==> config.mk <==
export PLATFORM = asap7
export DESIGN_NAME = vga_scanout_flat
export DESIGN_NICKNAME = d
export VERILOG_FILES = /design/src/rtl/vga_scanout_if.sv /design/src/rtl/vga_scanout.sv /design/src/flat_wrapper.sv
export SDC_FILE = /design/constraint.sdc
export NUM_CORES = 1
export LEC_CHECK = 0
export BUFFER_PORTS_ARGS = -buffer_cell BUFx2_ASAP7_75t_R
export CORE_ASPECT_RATIO = 0.5
export CORE_UTILIZATION = 55
export CORNER = TC
export DETAILED_ROUTE_END_ITERATION = 10
export PLACE_DENSITY = 0.85
export RECOVER_POWER = 100
export SLEW_MARGIN = 20
export SYNTH_ARGS = -nofsm -noshare
export SYNTH_HDL_FRONTEND = slang
export SYNTH_SLANG_ARGS = --single-unit
==> constraint.sdc <==
# times in ps, capacitances in fF
create_clock -name clk -period 370 [get_ports clk]
set_input_delay 18.5 -clock clk [delete_from_list [all_inputs] [get_ports clk]]
set_output_delay 18.5 -clock clk [all_outputs]
set_load 2 [all_outputs]
==> src/rtl/vga_scanout_if.sv <==
// Drawer-facing coordinate/pixel bus plus the VGA DAC pins of vga_scanout.
// pattern_sel exists only when VGA_TEST_PATTERN_EN is defined.
interface vga_scanout_if;
    logic [15:0] pixel_data;
    logic [8:0]  x;
    logic [8:0]  y;
    logic        clk_vsync;
    logic        vga_hsync_n;
    logic        vga_vsync_n;
    logic [4:0]  vga_r;
    logic [5:0]  vga_g;
    logic [4:0]  vga_b;
    logic        vga_de;
`ifdef VGA_TEST_PATTERN_EN
    logic        pattern_sel;
`endif

    modport master (
`ifdef VGA_TEST_PATTERN_EN
        input  pattern_sel,
`endif
        input  pixel_data,
        output x, y, clk_vsync, vga_hsync_n, vga_vsync_n, vga_r, vga_g, vga_b, vga_de
    );

    modport slave (
`ifdef VGA_TEST_PATTERN_EN
        output pattern_sel,
`endif
        output pixel_data,
        input  x, y, clk_vsync, vga_hsync_n, vga_vsync_n, vga_r, vga_g, vga_b, vga_de
    );
endinterface

==> src/rtl/vga_scanout.sv <==
// 640x480@60 VGA timing, 320x240 logical coordinates for the drawer and RGB565 pixel sink.
// Optional colour-bar generator enabled by defining VGA_TEST_PATTERN_EN.
module vga_scanout #(
    parameter int unsigned PIPE_LAT = 2,
    parameter int unsigned H_VIS    = 640,
    parameter int unsigned H_FP     = 16,
    parameter int unsigned H_SYNC   = 96,
    parameter int unsigned H_BP     = 48,
    parameter int unsigned V_VIS    = 480,
    parameter int unsigned V_FP     = 10,
    parameter int unsigned V_SYNC   = 2,
    parameter int unsigned V_BP     = 33
) (
    input  logic          clk,
    input  logic          rst,
    vga_scanout_if.master bus
);
    localparam logic [9:0] HVis       = 10'(H_VIS);
    localparam logic [9:0] HSyncStart = 10'(H_VIS + H_FP);
    localparam logic [9:0] HSyncEnd   = 10'(H_VIS + H_FP + H_SYNC);
    localparam logic [9:0] HLast      = 10'(H_VIS + H_FP + H_SYNC + H_BP - 1);
    localparam logic [9:0] VVis       = 10'(V_VIS);
    localparam logic [9:0] VSyncStart = 10'(V_VIS + V_FP);
    localparam logic [9:0] VSyncEnd   = 10'(V_VIS + V_FP + V_SYNC);
    localparam logic [9:0] VLast      = 10'(V_VIS + V_FP + V_SYNC + V_BP - 1);

    // Stage 0: raster counters
    logic [9:0] hcnt_q, vcnt_q;

    always_ff @(posedge clk) begin
        if (rst) begin
            hcnt_q <= '0;
            vcnt_q <= '0;
        end else if (hcnt_q == HLast) begin
            hcnt_q <= '0;
            vcnt_q <= (vcnt_q == VLast) ? '0 : vcnt_q + 10'd1;
        end else begin
            hcnt_q <= hcnt_q + 10'd1;
        end
    end

    // Stage 1: coordinates, frame strobe and raw de/sync
    logic [8:0] x_q, y_q;
    logic       vblank_q, de_q, hs_q, vs_q;

    always_ff @(posedge clk) begin
        if (rst) begin
            x_q      <= '0;
            y_q      <= '0;
            vblank_q <= 1'b0;
            de_q     <= 1'b0;
            hs_q     <= 1'b1;
            vs_q     <= 1'b1;
        end else begin
            x_q      <= (hcnt_q < HVis) ? hcnt_q[9:1] : '0;
            y_q      <= (vcnt_q < VVis) ? vcnt_q[9:1] : '0;
            vblank_q <= (vcnt_q >= VVis);
            de_q     <= (hcnt_q < HVis) && (vcnt_q < VVis);
            hs_q     <= !((hcnt_q >= HSyncStart) && (hcnt_q < HSyncEnd));
            vs_q     <= !((vcnt_q >= VSyncStart) && (vcnt_q < VSyncEnd));
        end
    end

    assign bus.x         = x_q;
    assign bus.y         = y_q;
    assign bus.clk_vsync = vblank_q;

    // Delay line matching the drawer's latency from x/y to pixel_data
    logic [PIPE_LAT-1:0] de_pipe, hs_pipe, vs_pipe;

    always_ff @(posedge clk) begin
        if (rst) begin
            de_pipe <= '0;
            hs_pipe <= '1;
            vs_pipe <= '1;
        end else begin
            de_pipe[0] <= de_q;
            hs_pipe[0] <= hs_q;
            vs_pipe[0] <= vs_q;
            for (int unsigned i = 1; i < PIPE_LAT; i++) begin
                de_pipe[i] <= de_pipe[i-1];
                hs_pipe[i] <= hs_pipe[i-1];
                vs_pipe[i] <= vs_pipe[i-1];
            end
        end
    end

    logic [15:0] src;

`ifdef VGA_TEST_PATTERN_EN
    function automatic logic [15:0] bar_colour(input logic [2:0] idx);
        logic [15:0] c;
        unique case (idx)
            3'd0: c = 16'hFFFF;
            3'd1: c = 16'hFFE0;
            3'd2: c = 16'h07FF;
            3'd3: c = 16'h07E0;
            3'd4: c = 16'hF81F;
            3'd5: c = 16'hF800;
            3'd6: c = 16'h001F;
            3'd7: c = 16'h0000;
        endcase
        return c;
    endfunction

    // Bar index is taken from x and delayed so bars align exactly like pixel_data
    logic [2:0]               bar_idx;
    logic [PIPE_LAT-1:0][2:0] bar_pipe;

    always_comb begin
        bar_idx = '0;
        for (int unsigned i = 1; i < 8; i++) begin
            if (x_q >= 9'(40 * i)) bar_idx = 3'(i);
        end
    end

    always_ff @(posedge clk) begin
        if (rst) begin
            bar_pipe <= '0;
        end else begin
            bar_pipe[0] <= bar_idx;
            for (int unsigned i = 1; i < PIPE_LAT; i++) begin
                bar_pipe[i] <= bar_pipe[i-1];
            end
        end
    end

    always_comb begin
        src = bus.pixel_data;
        if (bus.pattern_sel) src = bar_colour(bar_pipe[PIPE_LAT-1]);
    end
`else
    always_comb begin
        src = bus.pixel_data;
    end
`endif

    // Output stage: every pin changes on the same edge; blanking forces colour to 0
    logic [15:0] rgb_q;
    logic        de_out_q, hs_out_q, vs_out_q;

    always_ff @(posedge clk) begin
        if (rst) begin
            rgb_q    <= '0;
            de_out_q <= 1'b0;
            hs_out_q <= 1'b1;
            vs_out_q <= 1'b1;
        end else begin
            rgb_q    <= de_pipe[PIPE_LAT-1] ? src : '0;
            de_out_q <= de_pipe[PIPE_LAT-1];
            hs_out_q <= hs_pipe[PIPE_LAT-1];
            vs_out_q <= vs_pipe[PIPE_LAT-1];
        end
    end

    assign bus.vga_r       = rgb_q[15:11];
    assign bus.vga_g       = rgb_q[10:5];
    assign bus.vga_b       = rgb_q[4:0];
    assign bus.vga_de      = de_out_q;
    assign bus.vga_hsync_n = hs_out_q;
    assign bus.vga_vsync_n = vs_out_q;

endmodule

==> src/flat_wrapper.sv <==
// flat-port wrapper written by rule: the top's interface ports become plain ports
module vga_scanout_flat 
#(
    parameter int unsigned PIPE_LAT = 2,
    parameter int unsigned H_VIS    = 640,
    parameter int unsigned H_FP     = 16,
    parameter int unsigned H_SYNC   = 96,
    parameter int unsigned H_BP     = 48,
    parameter int unsigned V_VIS    = 480,
    parameter int unsigned V_FP     = 10,
    parameter int unsigned V_SYNC   = 2,
    parameter int unsigned V_BP     = 33
)
  (clk, rst, bus_pixel_data, bus_x, bus_y, bus_clk_vsync, bus_vga_hsync_n, bus_vga_vsync_n, bus_vga_r, bus_vga_g, bus_vga_b, bus_vga_de);
  vga_scanout_if bus_i ();
  input  logic clk;
  input  logic rst;
  input wire logic [$bits(bus_i.pixel_data)-1:0] bus_pixel_data;
  output wire logic [$bits(bus_i.x)-1:0] bus_x;
  output wire logic [$bits(bus_i.y)-1:0] bus_y;
  output wire logic [$bits(bus_i.clk_vsync)-1:0] bus_clk_vsync;
  output wire logic [$bits(bus_i.vga_hsync_n)-1:0] bus_vga_hsync_n;
  output wire logic [$bits(bus_i.vga_vsync_n)-1:0] bus_vga_vsync_n;
  output wire logic [$bits(bus_i.vga_r)-1:0] bus_vga_r;
  output wire logic [$bits(bus_i.vga_g)-1:0] bus_vga_g;
  output wire logic [$bits(bus_i.vga_b)-1:0] bus_vga_b;
  output wire logic [$bits(bus_i.vga_de)-1:0] bus_vga_de;
  assign bus_i.pixel_data = bus_pixel_data;
  assign bus_x = bus_i.x;
  assign bus_y = bus_i.y;
  assign bus_clk_vsync = bus_i.clk_vsync;
  assign bus_vga_hsync_n = bus_i.vga_hsync_n;
  assign bus_vga_vsync_n = bus_i.vga_vsync_n;
  assign bus_vga_r = bus_i.vga_r;
  assign bus_vga_g = bus_i.vga_g;
  assign bus_vga_b = bus_i.vga_b;
  assign bus_vga_de = bus_i.vga_de;
  vga_scanout #(.PIPE_LAT(PIPE_LAT), .H_VIS(H_VIS), .H_FP(H_FP), .H_SYNC(H_SYNC), .H_BP(H_BP), .V_VIS(V_VIS), .V_FP(V_FP), .V_SYNC(V_SYNC), .V_BP(V_BP)) u_core (.clk(clk), .rst(rst), .bus(bus_i));
endmodule
==> run metrics, run 1 <==
status completed; H-Tree Depth 3; vias in the first global route 2361; grt peak-use layer M3; Num CTS Buffers 9; post-synthesis compound-gate area fraction a little under 8%; total number of vias 2364; CP required 429 ps; final net count 370; Pwr Density about 9400 mW/mm^2; unique cell type count in the Yosys netlist 25; FILL cells between 200 and 300; Via density just under 6; Hold Crit Class in -> reg; final WL 609 um; WHS Path Cells 4; r2r worst-path depth 4; DRT iter0 DRCs 65; Post-synth top cells DFFHQNx1, INVx1, AND2x2, NOR2x1; FP Rows 21; pre-CTS setup slack 68.7 ps; yosys warns 1; register area share after synthesis 53.5%; final setup TNS 0 ps; Routed WL per cell 1.53 um; crit end category flip-flop; Syn Std Cell Area 36.5 um^2; largest net degree at the start of global routing 18; worst slew pin tran ~130 ps; Max-Cap Viols 0; area post-placement 40.5 um^2; Post-CTS Setup Inserts 0; clock skew approximately 3.9 ps; Max FO, Critical Path 16; Skew-Pair Late Insertion Delay 62 ps; first-pass GRT wire length 1020 um; TritonRoute pass-1 iters 2; fmax 3090 MHz; slowest stage delay, CP 95 ps; Yosys top cell area share 53.5%; CTS root buffer BUFx4; dpl hpwl 403 um; Area Overhead vs Synth 23.5%; cells along the critical path OR5x1 -> OR4x1 -> AND2x2 -> AND2x2; grt M4 use approximately 3.5%; main flop type after synthesis DFFHQNx1; die span in y 7.76 um; Worst Path Arrival between 300 and 400 ps; clk slew on worst S/H paths 22 ps; CTS tree built; main combinational cell family by area after synthesis simple AND/OR/NAND/NOR gates; worst flop-to-flop path startpoint u_core.hcnt_q[4]$_SDFF_PP0_; synthesized area per cell 0.136 um^2; syn_nets 286; Max Slew Vio Count 0; DRT antenna net count 0; async set-or-reset flop fraction in the synthesized netlist 0%; number of synthesized register bits 67; Final Wtd Congestion 0.566; worst-case clock buffer depth 2; worst setup margin 46.8 ps; GRT Total Usage 7.70%; Slew HR about three fifths; Most common cell on crit path AND2x2; GRT M3 Usage 16.8%; share of layout cells above drive strength 1 between 40% and 50%; adder-cell share of the synthesized area 0%; die width roughly 14 um; crit path launch u_core.hcnt_q[4]$_SDFF_PP0_; core area approximately 65 um^2; slowest CP cell OR4x1; Final setup viols 0; Buffers on Ports 55; total die area 105 um^2; I/O Pins 56; # DRC 0; RSZ-0062 raised after global routing false; Initial Util ~56%; Pwr Total 0.425 mW; kind of critical path reg -> reg; GRT overflow 0; min Tclk post-route 323 ps; design area between 40 and 50 um^2; Final Cycle Share 87.4%; final hold vios 0; M2 Usage GRT 14.5%; Max IR drop VDD around 3.2 mV; hold_sp bus_pixel_data[6]; Simple-Gate Fraction of Synth Area 26.7%; Leakage 41.5 nW; top post-synthesis cells by area DFFHQNx1, INVx1, AND2x2, NOR2x1, AND3x1; xor-xnor portion of the synthesized cell area approximately 1.8%; cells after synthesis 268; crit path launch type flip-flop; Synth area leader DFFHQNx1; count leader, synth DFFHQNx1; Antenna diodes 0; Sink Count 67
[timing repair]
action,4_1_cts,5_1_grt
resized for setup,0,0
hold buffers,34,0
endpoints found under the hold margin,18,0
[cell families after synthesis]
logic type | after synthesis
and+or+nand+nor | 105
buffers and inverters | 71
DFF | 67
AOI/OAI and AO/OA | 20
xor gates and xnor gates | 4
other | 1
[final cells by class]
cell class                      instances  area (um^2)  share of cell area [%]
Timing Repair Buffer                   90         6.56                    14.5
Tie cell                                1       0.0437                  0.0969
Clock buffer                           15         2.16                    4.78
Multi-Input combinational cell        129         13.2                    29.2
Tap cell                               42         1.22                    2.71
Sequential cell                        67         19.5                    43.3
Inverter                               54         2.36                    5.23
Clock inverter                          1       0.0729                   0.161
[power breakdown]
| group | leakage, nW | switching [mW] | total, mW | internal [mW] |
|---|---|---|---|---|
| sequential | 14.7 | 0.00210 | 0.218 | 0.216 |
| clock | 2.99 | 0.0735 | 0.186 | 0.113 |
| combinational | 23.8 | 0.00877 | 0.0202 | 0.0114 |
| total | 41.5 | 0.0843 | 0.425 | 0.340 |
[stage by stage]
stage	hold slack, ps	utilization [%]	instances
after floorplan	25.5	-	268
final	9.51	69.5	399
after global placement	42.3	62.3	349
after detailed placement	42.5	62.3	349
after global routing	6.54	69.5	399
after CTS	6.95	69.6	399
[layer usage]
metal / part of all wire, % / routed length, um / vias up
M7: 0 / 0 / -
M6: 0 / 0 / 0
M5: 4.4 / 27 / 0
M4: 9.5 / 58 / 34
M3: 51 / 309 / 131
M2: 35 / 212 / 1197
M1: - / - / 1002
[worst max-delay path, delay by kind of cell (launching register included)]
family        cells  cell delay (ps)
simple gates      4              245
flops             1               74
[state kept, by name (all words and copies together) (netlist names)]
signal and count:
u_core.bus.clk_vsync 1, u_core.bus.vga_de 1, u_core.bus.vga_hsync_n 1, u_core.bus.vga_vsync_n 1, u_core.bus.x 9, u_core.bus.y 9, u_core.de_pipe 2, u_core.de_q 1
u_core.hcnt_q 10, u_core.hs_pipe 2, u_core.hs_q 1, u_core.rgb_q 16, u_core.vcnt_q 10, u_core.vs_pipe 2, u_core.vs_q 1
[cells in the final DEF (no fill, tap or decap), types with 7 or more instances in the layout]
cell type  Yosys  routed
NAND2x1       12      12
DFFHQNx1      67      67
AND2x2        22      22
INVx1         54      54
BUFx2         14      91
OAI21x1        7       7
BUFx4          0       9
AND3x1        14      14
NOR2x1        22      22
OR3x1          8       8
OR4x1          6       7
[worst paths after layout]
kind / to / slack, ps
worst max-delay path: u_core.hcnt_q[9]$_SDFF_PP0_ / 47
worst min-delay path: u_core.rgb_q[6]$_SDFF_PP0_ / 10
worst max register to register: u_core.hcnt_q[9]$_SDFF_PP0_ / 47
worst min register to register: u_core.bus.vga_hsync_n$_SDFF_PP1_ / 43
Note: power is estimated with default switching activity, not from simulation.
==> run 2: changes to the inputs <==
--- a/config.mk
+++ b/config.mk
@@ -9,6 +9,7 @@
 export CORE_ASPECT_RATIO = 0.5
 export CORE_UTILIZATION = 55
 export CORNER = TC
+export CTS_BUF_LIST = BUFx2_ASAP7_75t_R
 export DETAILED_ROUTE_END_ITERATION = 10
 export PLACE_DENSITY = 0.85
 export RECOVER_POWER = 100
==> run 2 against run 1 <==
Clock skew up 1.9 ps. Combinational power increased by 10%. Sequential power barely moved. Flip-flop and latch count unchanged. Maximum frequency decreased by 0.73%. Critical endpoint unchanged. Global-route usage about the same. Highest routed layer unchanged.
==> run metrics, run 2 (synthesized netlist as in run 1, its figures left out) <==
Max Slew Vio Count 0 (unchanged); clk slew on worst S/H paths 34 ps (+12 ps); Top reg by flops u_core.rgb_q; crit path launch type flip-flop; FP Rows 21 (unchanged); final WL 638 um (+4.8%); Worst Path Arrival 387 ps (+5 ps); TritonRoute pass-1 iters 2 (unchanged); I/O Pins 56 (unchanged); Top delay family on crit path simple AND/OR/NAND/NOR gates; post_cts resized 0 (unchanged); Post-CTS Setup Inserts 0 (unchanged); Num CTS Buffers 9 (unchanged); min Tclk post-route 326 ps (+2.36 ps); GRT Total Usage 7.65% (-0.049 points); Skew-Pair Late Insertion Delay 62 ps (about the same); M2 Usage GRT 14.6% (+0.10 points); fmax 3070 MHz (-0.73%); Most common cell on crit path AND2x2; first-pass GRT wire length 1010 um (-0.79%); vias in the first global route 2338 (-0.97%); Final Cycle Share 88.0% (+0.64 points); Hold Crit Class in -> reg; Final setup viols 0 (unchanged); Leakage 40.3 nW (-2.8%); Via density 5.98 (+0.90%); Pwr Density 7710 mW/mm^2 (-18%); DRT iter0 DRCs 68 (+4.6%); critical path depth 4 (unchanged); final setup TNS 0 ps (unchanged); CP required 431 ps (+3 ps); pre-CTS setup slack 68.7 ps (unchanged); die span in y 7.76 um (unchanged); total number of vias 2451 (+3.7%); crit end category flip-flop; H-Tree Depth 3 (unchanged); Sink Count 67 (unchanged); cells along the critical path OR5x1 -> OR4x1 -> AND2x2 -> AND2x2; worst flop-to-flop path startpoint u_core.hcnt_q[4]$_SDFF_PP0_; Buffers on Ports 55 (unchanged); DRT antenna net count 0 (unchanged); clock skew 5.74 ps (+1.87 ps); Final Wtd Congestion 0.566 (unchanged); Antenna diodes 0 (unchanged); WHS Endpoint u_core.rgb_q[15]$_SDFF_PP0_; Area Overhead vs Synth 22.7%; commonest non-fill, non-tap cell in the layout BUFx2; kind of critical path reg -> reg; Largest regs u_core.rgb_q (16), u_core.hcnt_q (10), u_core.vcnt_q (10); slowest stage delay, CP 95 ps (about the same); grt peak-use layer M3; total die area 105 um^2 (unchanged); commonest cells after routing, fill and taps aside BUFx2, DFFHQNx1, INVx1, NOR2x1, AND2x2; dpl hpwl 403 um (unchanged); slowest CP cell OR4x1; status completed; Slew HR 58.2% (about the same); hold slack 5.82 ps (-3.69 ps); GRT overflow 0 (unchanged); worst slew pin tran 134 ps (-0.0517 ps); # DRC 0 (unchanged); Max IR drop VDD 2.77 mV (-14%); Max-Cap Viols 0 (unchanged); r2r worst-path depth 4 (unchanged); core area 64.9 um^2 (unchanged); CTS tree built; WHS Path Cells 4 (unchanged); grt M4 use 3.82% (+0.31 points); GRT M3 Usage 16.4% (-0.43 points); Critical path buffers and inverters 0 (unchanged); final net count 381 (+3.0%); r2r endpoint u_core.hcnt_q[9]$_SDFF_PP0_; hold_sp bus_pixel_data[15]; Routed WL per cell 1.56 um (+2.0%); max FFs per register 16 (unchanged); CTS root buffer BUFx2; R2R setup slack 44 ps (-2 ps); die width 13.5 um (unchanged); RSZ-0062 raised after global routing false; Initial Util 56.3% (unchanged); largest net degree at the start of global routing 18 (unchanged); final hold vios 0 (unchanged); worst-case clock buffer depth 2 (unchanged); worst setup margin 44.4 ps (-2.36 ps); share of layout cells above drive strength 1 43.8% (+1.7 points); Max FO, Critical Path 16 (unchanged)
## run 2: cell count changes in the layout (fill, tap and decap cells not counted), sizes merged
cell  before  now
BUF      105  111
INV       55   60
## run 2: cell type report
cell class / instances / area, um^2
clock buffers: 10 / 0.729
clock inverters: 6 / 0.394
fillers: 310 / 20.1
inverters: 54 / 2.36
multi-input cells: 129 / 13.2
flip-flops and latches: 67 / 19.5
well taps: 42 / 1.22
tie cells: 1 / 0.0437
repair buffers: 101 / 7.36
## run 2: repair_timing
item | 4_1_cts | 5_1_grt
setup endpoints to repair | 0 | 0
endpoints found under the hold margin | 18 | 11
hold buffers | 34 | 11
## run 2: power by group
group | internal, mW | total (mW) | leakage [nW] | switching (mW)
registers | 0.215 | 0.218 | 14.7 | 0.00213
logic | 0.0129 | 0.0223 | 24.6 | 0.00941
clock network | 0.0320 | 0.106 | 1.07 | 0.0738
total | 0.260 | 0.346 | 40.3 | 0.0853
## run 2: through the flow
stage                     utilization [%]  cells  total power [mW]  area (um^2)
final                                69.1    410             0.346         44.8
after global routing                 69.1    410             0.356         44.8
after CTS                            67.9    399             0.346         44.1
after detailed placement             62.3    349             0.241         40.5
after global placement               62.3    349             0.241         40.5
after floorplan                         -    268             0.236         36.5
## run 2: worst max path at each step
stage / from / to
2_1_floorplan: u_core.hcnt_q[4]$_SDFF_PP0_ / u_core.vcnt_q[1]$_SDFFE_PP0P_
4_1_cts: u_core.hcnt_q[4]$_SDFF_PP0_ / u_core.vcnt_q[4]$_SDFFE_PP0P_
5_1_grt: u_core.hcnt_q[4]$_SDFF_PP0_ / u_core.vcnt_q[4]$_SDFFE_PP0P_
3_5_place_dp: u_core.hcnt_q[4]$_SDFF_PP0_ / u_core.vcnt_q[4]$_SDFFE_PP0P_
3_3_place_gp: u_core.hcnt_q[4]$_SDFF_PP0_ / u_core.vcnt_q[0]$_SDFFE_PP0P_
6_report: u_core.hcnt_q[4]$_SDFF_PP0_ / u_core.hcnt_q[9]$_SDFF_PP0_
## run 2: layer usage
layer	wire [um]	part of all wire (%)
M2	219	34
M3	328	51
M4	63	9.9
M5	27	4.2
M6	0	0
M7	0	0
## run 2: tightest hold or removal path, stage by stage
cell    delay [ps]
BUFx2           15
BUFx2           17
BUFx2           17
AND2x2          19
==> run 3: changes to the inputs <==
--- a/config.mk
+++ b/config.mk
@@ -7,11 +7,11 @@
 export LEC_CHECK = 0
 export BUFFER_PORTS_ARGS = -buffer_cell BUFx2_ASAP7_75t_R
 export CORE_ASPECT_RATIO = 0.5
-export CORE_UTILIZATION = 55
+export CORE_UTILIZATION = 30
 export CORNER = TC
 export CTS_BUF_LIST = BUFx2_ASAP7_75t_R
 export DETAILED_ROUTE_END_ITERATION = 10
-export PLACE_DENSITY = 0.85
+export PLACE_DENSITY = 0.54
 export RECOVER_POWER = 100
 export SLEW_MARGIN = 20
 export SYNTH_ARGS = -nofsm -noshare
==> constraint.sdc (replaced) <==
# times in ps, capacitances in fF
create_clock -name clk -period 330 [get_ports clk]
set_input_delay 16.5 -clock clk [delete_from_list [all_inputs] [get_ports clk]]
set_output_delay 16.5 -clock clk [all_outputs]
set_load 2 [all_outputs]
==> run 3 against run 2 <==
Clock power increased by 16%. Clock skew decreased by 0.20 ps. Critical path type unchanged. Design area grew 3.1%. Worst hold slack better by 14 ps. First-iteration DRC count decreased by 28%. Register-to-register slack lost 9 ps.
==> run metrics, run 3 (synthesized netlist as in run 1, its figures left out) <==
die span in y 9.80 um (+26%); worst setup margin 35.5 ps (-8.93 ps); clk slew on worst S/H paths 33 ps (about the same); Logic pwr share 6.9% (+0.4 points); M4 WL post-DR 67 um (+6.3%); Final Cycle Share 89.2% (+1.2 points); crit end category flip-flop; first-pass GRT wire length 1020 um (+1.2%); final hold vios 0 (unchanged); GRT Total Usage 4.71% (-2.9 points); final net count 393 (+3.1%); I/O Pins 56 (unchanged); final WL 653 um (+2.4%); H-Tree Depth 3 (unchanged); DRT antenna net count 0 (unchanged); CP required 380 ps (-51 ps); core area 118 um^2 (+81%); Pwr Density 8500 mW/mm^2 (+10%); worst slew pin tran 105 ps (-28.6 ps); total number of vias 2454 (+0.12%); Slew HR 67.2% (+8.9 points); DRT iter0 DRCs 49 (-28%); FILL cells 569 (+84%); Skew-Pair Late Insertion Delay 63 ps (about the same); total die area 173 um^2 (+64%); Final setup viols 0 (unchanged); Most common cell on crit path OR5x1; commonest cells after routing, fill and taps aside BUFx2, DFFHQNx1, INVx1, NOR2x1, AND2x2; fmax 3400 MHz (+11%); worst-case clock buffer depth 2 (unchanged); Critical path buffers and inverters 1 (+1); min Tclk post-route 294 ps (-31.1 ps); crit path launch type flip-flop; kind of critical path reg -> reg; CTS tree built; # DRC 0 (unchanged); cts hold-fix bufs 43 (+26%); largest net degree at the start of global routing 18 (unchanged); Antenna diodes 0 (unchanged); Clock power frac 31.4% (+0.8 points); Max FO, Critical Path 5 (-11); Final Wtd Congestion 0.537 (-5.1%); max FFs per register 16 (unchanged); Sw Share 23.4% (-1.3 points); vias in the first global route 2331 (-0.30%); post_cts resized 0 (unchanged); Worst Path Arrival 345 ps (-42 ps); cells along the critical path OR5x1 -> BUFx2 -> OR5x1 -> XOR2x2 -> AND2x2; Detail Route M3 WL 314 um (-4.3%); Buffers on Ports 55 (unchanged); Leakage 42.3 nW (+4.9%); Max-Cap Viols 0 (unchanged); status completed; Routed WL per cell 1.50 um (-3.8%); clock skew 5.54 ps (-0.200 ps); GRT overflow 0 (unchanged); share of layout cells above drive strength 1 45.8% (+2.0 points); Sink Count 67 (unchanged); slowest stage delay, CP 70 ps (-25 ps); Via density 5.63 (-5.8%); Post-CTS Setup Inserts 0 (unchanged); FP Rows 28 (+33%); RSZ-0062 raised after global routing false; Seq pwr share 61.8% (-1.1 points); Top delay family on crit path simple AND/OR/NAND/NOR gates; Area Overhead vs Synth 26.5%; M2 wire length 244 um (+11%); commonest non-fill, non-tap cell in the layout BUFx2; slowest CP cell DFFHQNx1; Max Slew Vio Count 0 (unchanged); pre-CTS setup slack 46.2 ps (-22.5 ps); Largest regs u_core.rgb_q (16), u_core.hcnt_q (10), u_core.vcnt_q (10); Hold Crit Class in -> reg; die width 17.6 um (+30%); CTS root buffer BUFx2; Top reg by flops u_core.rgb_q; internal power 0.301 mW (+16%); Initial Util 31.1% (-25 points); TritonRoute pass-1 iters 4 (+2); final setup TNS 0 ps (unchanged); Num CTS Buffers 9 (unchanged); Max IR drop VDD 2.30 mV (-17%); net switching power 0.0918 mW (+7.6%); dpl hpwl 442 um (+9.7%)
[run 3: metrics by stage]
step	total power, mW	instances	util, %	cell area [um^2]	hold slack [ps]
floorplan	0.264	268	-	36.5	23.5
global placement	0.271	369	35.2	41.4	40.4
detailed placement	0.272	369	35.2	41.4	40.6
CTS	0.396	428	38.9	45.7	0.0747
global route	0.405	436	39.3	46.2	11.4
finish	0.393	436	39.3	46.2	19.7
[run 3: final timing paths]
check | start | slack, ps | end | cells past startpoint
max | u_core.hcnt_q[3]$_SDFF_PP0_ | 36 | u_core.hcnt_q[9]$_SDFF_PP0_ | 5
min | bus_pixel_data[1] | 20 | u_core.rgb_q[1]$_SDFF_PP0_ | 5
max reg2reg | u_core.hcnt_q[3]$_SDFF_PP0_ | 36 | u_core.hcnt_q[9]$_SDFF_PP0_ | 5
min reg2reg | u_core.hs_pipe[0]$_SDFF_PP1_ | 41 | u_core.hs_pipe[1]$_SDFF_PP1_ | 1
[run 3: area by class of cell]
class                      count  area, um^2  share of cell area [%]
clock inverter                 2       0.146                   0.315
inverter                      54        2.36                    5.11
sequential                    67        19.5                    42.3
tie                            1      0.0437                  0.0946
tap                           56        1.63                    3.53
multi-input combinational    129        13.2                    28.5
clock buffer                  14        1.02                    2.21
timing repair buffer         113        8.30                    17.9
[run 3: worst min-delay path, stage by stage]
cell	delay, ps
BUFx2	15
BUFx2	17
BUFx2	17
AND2x2	18
BUFx2	17
[run 3: power by group through the flow]
stage                     clock (mW)  sequential [mW]  combinational, mW
after global routing           0.134            0.243             0.0283
final                          0.123            0.243             0.0270
after detailed placement           0            0.253             0.0184
after CTS                      0.127            0.243             0.0256
after global placement             0            0.253             0.0181
after floorplan                    0            0.254             0.0102
[run 3: per-layer routing]
metal,track usage (%),share of wire (%)
M2,9.32,37
M3,8.97,48
M4,2.88,10
M5,2.01,4.1
M6,0,0
M7,0,0
